<file path="config.mk">
export PLATFORM = ihp-sg13g2
export DESIGN_NAME = mem_multi_port_flat
export DESIGN_NICKNAME = d
export VERILOG_FILES = /design/src/rtl/mem_multi_port_if.sv /design/src/rtl/mem_multi_port.sv /design/src/flat_wrapper.sv
export SDC_FILE = /design/constraint.sdc
export NUM_CORES = 1
export LEC_CHECK = 0
export ABC_AREA = 1
export BUFFER_PORTS_ARGS = -buffer_cell sg13g2_buf_2
export CAP_MARGIN = 20
export CORE_ASPECT_RATIO = 0.9
export CORE_MARGIN = 20
export CORE_UTILIZATION = 60
export CTS_CLUSTER_SIZE = 8
export DETAILED_ROUTE_END_ITERATION = 6
export PLACE_DENSITY = 0.8
export SETUP_SLACK_MARGIN = 0.2
export SLEW_MARGIN = 15
export SYNTH_ARGS = -nofsm -noshare
export SYNTH_HDL_FRONTEND = slang
export SYNTH_SLANG_ARGS = --single-unit
</file>
<file path="constraint.sdc">
create_clock -name clk_i -period 3.78 [get_ports clk_i]
set_clock_uncertainty 0.2 [all_clocks]
set_input_delay 0.756 -clock clk_i [delete_from_list [all_inputs] [get_ports clk_i]]
set_output_delay 0.756 -clock clk_i [all_outputs]
set_load 0.01 [all_outputs]
</file>
<file path="src/rtl/mem_multi_port_if.sv">
// Request/response bundle for mem_multi_port: NUM_CH packed valid/ready request
// channels plus per-channel read-return and error pulses.
interface mem_multi_port_if #(
   parameter int WIDTH      = 16,
   parameter int ADDR_WIDTH = 6,
   parameter int NUM_CH     = 2
);
   logic [NUM_CH-1:0]            valid_i;
   logic [NUM_CH-1:0]            wr_rd_i;
   logic [NUM_CH*ADDR_WIDTH-1:0] addr_i;
   logic [NUM_CH*WIDTH-1:0]      wr_data_i;
   logic [NUM_CH*(WIDTH/8)-1:0]  be_i;
   logic [NUM_CH-1:0]            ready_o;
   logic [NUM_CH-1:0]            rd_valid_o;
   logic [NUM_CH*WIDTH-1:0]      rd_data_o;
   logic [NUM_CH-1:0]            err_o;

   modport master (
      output valid_i, wr_rd_i, addr_i, wr_data_i, be_i,
      input  ready_o, rd_valid_o, rd_data_o, err_o
   );

   modport slave (
      input  valid_i, wr_rd_i, addr_i, wr_data_i, be_i,
      output ready_o, rd_valid_o, rd_data_o, err_o
   );
endinterface

</file>
<file path="src/rtl/mem_multi_port.sv">
// Single-port word memory shared by NUM_CH valid/ready channels through a
// round-robin arbiter, with byte enables, RD_LAT read pipeline and range errors.
module mem_multi_port #(
   parameter int WIDTH      = 16,
   parameter int DEPTH      = 64,
   parameter int ADDR_WIDTH = $clog2(DEPTH),
   parameter int NUM_CH     = 2,
   parameter int RD_LAT     = 1
) (
   input  logic            clk_i,
   input  logic            rst_i,
   mem_multi_port_if.slave bus
);
   localparam int          NB     = WIDTH / 8;
   localparam int unsigned NBU    = NB;
   localparam int unsigned NCH    = NUM_CH;
   localparam int unsigned LATU   = RD_LAT;
   localparam int          CH_W   = (NUM_CH > 1) ? $clog2(NUM_CH) : 1;

   typedef struct packed {
      logic             vld;
      logic             rd;
      logic             err;
      logic [CH_W-1:0]  ch;
      logic [WIDTH-1:0] data;
   } ret_t;

   logic [WIDTH-1:0]      mem [DEPTH];
   logic [CH_W-1:0]       ptr_q;
   logic [CH_W-1:0]       gnt_ch;
   logic [NUM_CH-1:0]     grant;
   logic                  found;
   logic                  hs;
   logic                  sel_wr;
   logic                  oob;
   logic [ADDR_WIDTH-1:0] sel_addr;
   logic [WIDTH-1:0]      sel_wdata;
   logic [NB-1:0]         sel_be;
   ret_t                  ret_d;
   ret_t                  pipe_q [RD_LAT];
   ret_t                  tail;
   logic [WIDTH-1:0]      hold_q [NUM_CH];

   // Two passes give the wrap-around search: channels above the pointer first,
   // then from channel 0 up to and including the pointer.
   always_comb begin
      grant  = '0;
      gnt_ch = '0;
      found  = 1'b0;
      for (int unsigned i = 0; i < NCH; i++) begin
         if (!found && bus.valid_i[i] && (i > 32'(ptr_q))) begin
            found    = 1'b1;
            grant[i] = 1'b1;
            gnt_ch   = CH_W'(i);
         end
      end
      for (int unsigned i = 0; i < NCH; i++) begin
         if (!found && bus.valid_i[i] && (i <= 32'(ptr_q))) begin
            found    = 1'b1;
            grant[i] = 1'b1;
            gnt_ch   = CH_W'(i);
         end
      end
   end

   assign hs          = found & rst_i;
   assign bus.ready_o = rst_i ? grant : '0;

   always_comb begin
      sel_wr    = 1'b0;
      sel_addr  = '0;
      sel_wdata = '0;
      sel_be    = '0;
      for (int unsigned c = 0; c < NCH; c++) begin
         if (grant[c]) begin
            sel_wr    = bus.wr_rd_i[c];
            sel_addr  = bus.addr_i[c*ADDR_WIDTH +: ADDR_WIDTH];
            sel_wdata = bus.wr_data_i[c*WIDTH +: WIDTH];
            sel_be    = bus.be_i[c*NB +: NB];
         end
      end
   end

   assign oob = (32'(sel_addr) >= 32'(DEPTH));

   // Writes to out-of-range addresses still produce a return slot so err_o
   // lines up at RD_LAT; only reads raise rd_valid_o.
   always_comb begin
      ret_d      = '0;
      ret_d.vld  = hs & (~sel_wr | oob);
      ret_d.rd   = ~sel_wr;
      ret_d.err  = oob;
      ret_d.ch   = gnt_ch;
      if (!sel_wr && !oob) begin
         ret_d.data = mem[sel_addr];
      end
   end

   always_ff @(posedge clk_i) begin
      if (hs && sel_wr && !oob) begin
         for (int unsigned b = 0; b < NBU; b++) begin
            if (sel_be[b]) begin
               mem[sel_addr][b*8 +: 8] <= sel_wdata[b*8 +: 8];
            end
         end
      end
   end

   assign tail = pipe_q[RD_LAT-1];

   always_ff @(posedge clk_i or negedge rst_i) begin
      if (!rst_i) begin
         ptr_q <= CH_W'(NUM_CH - 1);
         for (int unsigned i = 0; i < LATU; i++) begin
            pipe_q[i] <= '0;
         end
         for (int unsigned c = 0; c < NCH; c++) begin
            hold_q[c] <= '0;
         end
      end else begin
         if (hs) begin
            ptr_q <= gnt_ch;
         end
         pipe_q[0] <= ret_d;
         for (int unsigned i = 1; i < LATU; i++) begin
            pipe_q[i] <= pipe_q[i-1];
         end
         for (int unsigned c = 0; c < NCH; c++) begin
            if (tail.vld && tail.rd && (tail.ch == CH_W'(c))) begin
               hold_q[c] <= tail.data;
            end
         end
      end
   end

   always_comb begin
      logic hit;
      bus.rd_valid_o = '0;
      bus.err_o      = '0;
      bus.rd_data_o  = '0;
      hit            = 1'b0;
      for (int unsigned c = 0; c < NCH; c++) begin
         hit               = tail.vld && (tail.ch == CH_W'(c));
         bus.rd_valid_o[c] = hit && tail.rd;
         bus.err_o[c]      = hit && tail.err;
         bus.rd_data_o[c*WIDTH +: WIDTH] = (hit && tail.rd) ? tail.data : hold_q[c];
      end
   end
endmodule

</file>
<file path="src/flat_wrapper.sv">
// flat-port wrapper written by rule: the top's interface ports become plain ports
module mem_multi_port_flat 
#(
   parameter int WIDTH      = 16,
   parameter int DEPTH      = 64,
   parameter int ADDR_WIDTH = $clog2(DEPTH),
   parameter int NUM_CH     = 2,
   parameter int RD_LAT     = 1
)
  (clk_i, rst_i, bus_valid_i, bus_wr_rd_i, bus_addr_i, bus_wr_data_i, bus_be_i, bus_ready_o, bus_rd_valid_o, bus_rd_data_o, bus_err_o);
  mem_multi_port_if #(.WIDTH(WIDTH), .ADDR_WIDTH(ADDR_WIDTH), .NUM_CH(NUM_CH)) bus_i ();
  input  logic clk_i;
  input  logic rst_i;
  input wire logic [$bits(bus_i.valid_i)-1:0] bus_valid_i;
  input wire logic [$bits(bus_i.wr_rd_i)-1:0] bus_wr_rd_i;
  input wire logic [$bits(bus_i.addr_i)-1:0] bus_addr_i;
  input wire logic [$bits(bus_i.wr_data_i)-1:0] bus_wr_data_i;
  input wire logic [$bits(bus_i.be_i)-1:0] bus_be_i;
  output wire logic [$bits(bus_i.ready_o)-1:0] bus_ready_o;
  output wire logic [$bits(bus_i.rd_valid_o)-1:0] bus_rd_valid_o;
  output wire logic [$bits(bus_i.rd_data_o)-1:0] bus_rd_data_o;
  output wire logic [$bits(bus_i.err_o)-1:0] bus_err_o;
  assign bus_i.valid_i = bus_valid_i;
  assign bus_i.wr_rd_i = bus_wr_rd_i;
  assign bus_i.addr_i = bus_addr_i;
  assign bus_i.wr_data_i = bus_wr_data_i;
  assign bus_i.be_i = bus_be_i;
  assign bus_ready_o = bus_i.ready_o;
  assign bus_rd_valid_o = bus_i.rd_valid_o;
  assign bus_rd_data_o = bus_i.rd_data_o;
  assign bus_err_o = bus_i.err_o;
  mem_multi_port #(.WIDTH(WIDTH), .DEPTH(DEPTH), .ADDR_WIDTH(ADDR_WIDTH), .NUM_CH(NUM_CH), .RD_LAT(RD_LAT)) u_core (.clk_i(clk_i), .rst_i(rst_i), .bus(bus_i));
endmodule
</file>
Yosys cells after proc, flatten, opt, wreduce, memory -nomap -nowiden:

Memory sizes are Yosys's and may differ from the RTL's.
Index checks and enable logic that the tools add are counted.

* bitwise logic cells: 4
* reductions and logical operators: 14
* mux-type cells: 25
* $lt $le $gt $ge: 2

Operators by type and width (number)
* $mux 16: 5
* $mux 1: 15
* $logic_and 1x1->1: 12
* $mux 6: 2
* $mux 2: 3
* $and 1x1->1: 2
* $logic_not 1->1: 2
* $not 1->1: 2
* $gt 1x1->1 const A: 1
* $le 1x1->1 const A: 1

* memories: 1
* bits of input ports: 54
* output and inout port bits: 38
* logic and storage cells: 53
* bits in registers: 52
* memory bits (writable): 1024

Memories
* u_core.mem: depth 64, bits a word 16, rd ports 1, clocked after Yosys merged registers in 0, write ports 1, line mem_multi_port.sv:28 `logic [WIDTH-1:0] mem [DEPTH];`

Longest topological paths before layout:

* word-level depth: 14
* mapped depth: 20
* gate-level depth less buffers: 14

Least setup slack after synthesis:

No wires, ideal clock.

* path kind: input-to-reg
* start: input bus_valid_i[1]
* end: register u_core.pipe_q[10] (netlist name)
* buffers on the path: 5
* data required time: 3450 ps
* stages on the path: 18
* setup slack: 1527 ps
* data arrival time: 1923 ps
* setup time: 130 ps
* cell sequence: buf_8 nand2_2 nand2_2 nor2b_2 nor2_2 buf_8 nor2b_2 buf_8 buf_16 buf_16 nand2_1 nand2_1 nor2_2 nand2_1 nand2_1 nand2_1 nor2_1 a21oi_2

RTL lines
* start: declaration: line flat_wrapper.sv:14 `input wire logic [$bits(bus_i.valid_i)-1:0] bus_valid_i;`
* end signal: indexed assignment: line mem_multi_port.sv:126 `pipe_q[i] <= pipe_q[i-1];`
* end: declaration: line mem_multi_port.sv:40 `ret_t pipe_q [RD_LAT];`

==> run_results.csv <==
group,metric,value,unit
power_and_ir_drop,comb_power_share,6.1,%
route,via_per_inst,6.04,
placed_design,port_buffers,89,
global_route,grt.overflow.total,0,
logic_synthesis,syn_area,106000,µm²
clocking,path_clk_slew,0.02,ns
logic_synthesis,synthDistinctLibCells,27,
route,wl_metal3,100,mm
power_and_ir_drop,p_int,23.7,mW
clocking,cts_buffers,184,
worst_setup_path,cp.buffers_inverters,6,
clocking,clock-sinks,1076,
logic_synthesis,yosysMostFrequentCell,"nand2_1",
status,status,"finished with violations",
timing,setup_ws,0.672,ns
power_and_ir_drop,p_leak,4400,nW
flow_run,cap_violations,0,
power_and_ir_drop,swShare,17.5,%
logic_synthesis,ys_seq_area_share,50.0,%
worst_setup_path,max_stage_delay,0.24,ns
global_route,antenna_found_initial,0,
floorplanning,dieArea,211000,µm²
floorplanning,std_cell_rows,104,
timing,tns,0,ns
worst_setup_path,cp_max_fo,8,
clocking,cts-root-to-sink-buffers,4,
timing,grt_setup_unrepaired,"false",
clocking,htreeDepth,5,
worst_setup_path,worstReg2RegStart,"u_core.ptr_q$_DFFE_PN1P_",
global_route,grt_pass1_vias,45700,
finish,diodes,0,
timing,worstMarginPinSlew,0.841,ns
route,wl_metal4,15.8,mm
worst_setup_path,worstSetupPathType,"input pin to flop",
timing,finalMaxSlewViolations,0,
timing,finalCriticalPeriod,3.11,ns
timing,drv_fanout,1,
hold_path,hold_class,"flop to flop",
route,wl_metal2,106,mm
worst_setup_path,cp_cell_sequence,"buf_2, nand2_2, nand2_2, nor2b_2, nor2_1, nor2_2, buf_4, buf_1, buf_1, buf_1, buf_1, nand3_1, nand2_1, nor2_1, nand2_1, nand2_1, nand2_1, nor2_1, a21oi_1",
power_and_ir_drop,clock_power_share,38.0,%
placed_design,gp_congestion,0.512,
finish,n_fill_cell,8516,
floorplanning,num_io_pins,92,
finish,nets,7846,
power_and_ir_drop,pwr_density_cell,253,nW/µm²
worst_setup_path,startpoint_type,"input pin",
logic_synthesis,synthCells,6284,
worst_setup_path,cp_top_family,"buffers and inverters",
worst_setup_path,startpoint,"bus_valid_i[1]",
logic_synthesis,syn_avg_cell_area,16.8,µm²
timing,post-route-period-util,82.2,%
global_route,grt_use_total,13.3,%
floorplanning,start_util,60.8,%
clocking,cts_tree,"built",
clocking,cts_hold_buffers,0,
route,finalWirelength,222,mm
logic_synthesis,yosys-top-cells-area,"dfrbpq_1 (50%), nand2_1 (14%), o21ai_1 (9.8%)",
logic_synthesis,synthFlopType,"dfrbpq_1",
worst_setup_path,required,3.86,ns
floorplanning,fp.dieH,438,µm
route,drtIter0Drc,3284,
status,violations,"fanout limit",
finish,drive_above_1_share,8.22,%
route,vias,47100,
timing,finalSetupViolations,0,
finish,area_growth,7.75,%
power_and_ir_drop,finalPower,28.7,mW
power_and_ir_drop,switchingPower,5.04,mW
route,antenna_left,0,
hold_path,min_from,"u_core.mem[20][4]$_DFFE_PP_",
clocking,post_cts_resize_count,0,
global_route,grt_pass1_wl,332,mm
clocking,clock_latency,0.42,ns
floorplanning,fp.coreArea,174000,µm²
logic_synthesis,netlist.area_leader.share,50.0,%
placed_design,place_hpwl,172,mm
route,wl_per_cell,28.5,µm
power_and_ir_drop,peakVddDrop,14300,µV
floorplanning,nWellTaps,0,
timing,fmax,322,MHz
worst_setup_path,end_kind,"flop",
power_and_ir_drop,seqPwrFrac,55.9,%
logic_synthesis,synth_top_cell_by_area,"dfrbpq_1",
worst_setup_path,critPathArrivalTime,3.18,ns
route,drt_drc_violations_left,0,
logic_synthesis,yosysWarnings,1,
clocking,postCtsSetupBuffers,0,
worst_setup_path,crit_slowest_cell,"buf_1",
route,firstDrtPassIters,5,
clocking,cts-root-buf,"buf_16",
timing,final-hold-violation-count,0,
global_route,grt_max_degree,17,
floorplanning,die_w,482,µm
timing,slew-limit-headroom,66.4,%
logic_synthesis,synth_common_cells,"nand2_1 (2015), o21ai_1 (1134), dfrbpq_1 (1076)",
placed_design,dp_slack,0.318,ns
logic_synthesis,ys_seq_elements,1076,
cell families (layout without fill, tap and decap cells):
family / Yosys count / count (layout) / share of synthesized area [%]
other: 2 / 1026 / 0.0138
and+or+nand+nor: 3259 / 3259 / 24.6
buffers and inverters: 758 / 1248 / 15.2
DFF: 1076 / 1076 / 50.0
AOI/OAI and AO/OA: 1189 / 1189 / 10.3
worst min-delay path, cell delays in order (launching register included):
cell and delay, ns:
dfrbpq_1 0.17, nand2_1 0.04, o21ai_1 0.04
layout by cell type, fill, tap and decap left out, drive strengths merged:
master / instances
nand3: 700
tielo: 2
inv: 134
nor3: 2
a21o: 1
a22oi: 22
nand2b: 1
tiehi: 1024
nor2: 390
o21ai: 1134
dfrbpq: 1076
a21oi: 32
buf: 1114
nand2: 2161
nor2b: 5
sequential cells by signal, summed over array words and instances, names as in the netlist:
name and flops:
u_core.hold_q 32, u_core.mem 1024, u_core.pipe_q 19, u_core.ptr_q 1
final cells by class:
type | instances | area (µm²) | share of cell area [%]
Inverter | 133 | 846 | 0.744
Sequential cell | 1076 | 52700 | 46.4
Clock buffer | 191 | 8660 | 7.62
Clock inverter | 1 | 10.9 | 0.00958
Timing Repair Buffer | 923 | 7220 | 6.35
Tie cell | 1026 | 7450 | 6.55
Multi-Input combinational cell | 4448 | 36800 | 32.4
path summary, 6_finish.rpt:
path	slack [ns]	end	cells past startpoint
setup / recovery	0.67	u_core.pipe_q[6]$_DFF_PN0_	19
hold / removal	0.08	u_core.mem[20][4]$_DFFE_PP_	2
setup reg to reg	0.91	u_core.pipe_q[6]$_DFF_PN0_	18
hold reg to reg	0.08	u_core.mem[20][4]$_DFFE_PP_	2
max in group asynchronous	2.20	u_core.pipe_q[4]$_DFF_PN0_	4
min in group asynchronous	0.38	u_core.hold_q[25]$_DFFE_PN0P_	1
metrics by stage:
| step | util [%] | cells | hold slack, ns | cell area [µm²] |
|---|---|---|---|---|
| 3_5_place_dp | 60.5 | 7606 | 0.0807 | 105000 |
| 5_1_grt | 65.5 | 7798 | 0.0946 | 114000 |
| 3_3_place_gp | 60.5 | 7606 | 0.0767 | 105000 |
| 6_report | 65.5 | 7798 | 0.0841 | 114000 |
| 2_1_floorplan | - | 7308 | 0.0660 | 113000 |
| 4_1_cts | 65.5 | 7798 | 0.0883 | 114000 |
metal layers:
metal	vias to the layer above	global-route usage (%)	share of wire, %
Metal1	23300	-	-
Metal2	21800	31.4	48
Metal3	2051	21.9	45
Metal4	22	0.845	7.1
Metal5	-	0.0290	0.13
power groups by stage:
stage | logic, mW | registers (mW) | clock network, mW
final | 1.75 | 16.1 | 10.9
after CTS | 1.70 | 16.1 | 10.9
after floorplan | 1.32 | 16.1 | 0
after global placement | 1.65 | 16.2 | 0
after detailed placement | 1.68 | 16.2 | 0
after global routing | 1.91 | 16.1 | 11.3
No activity file was read; power rests on OpenSTA's default activity.
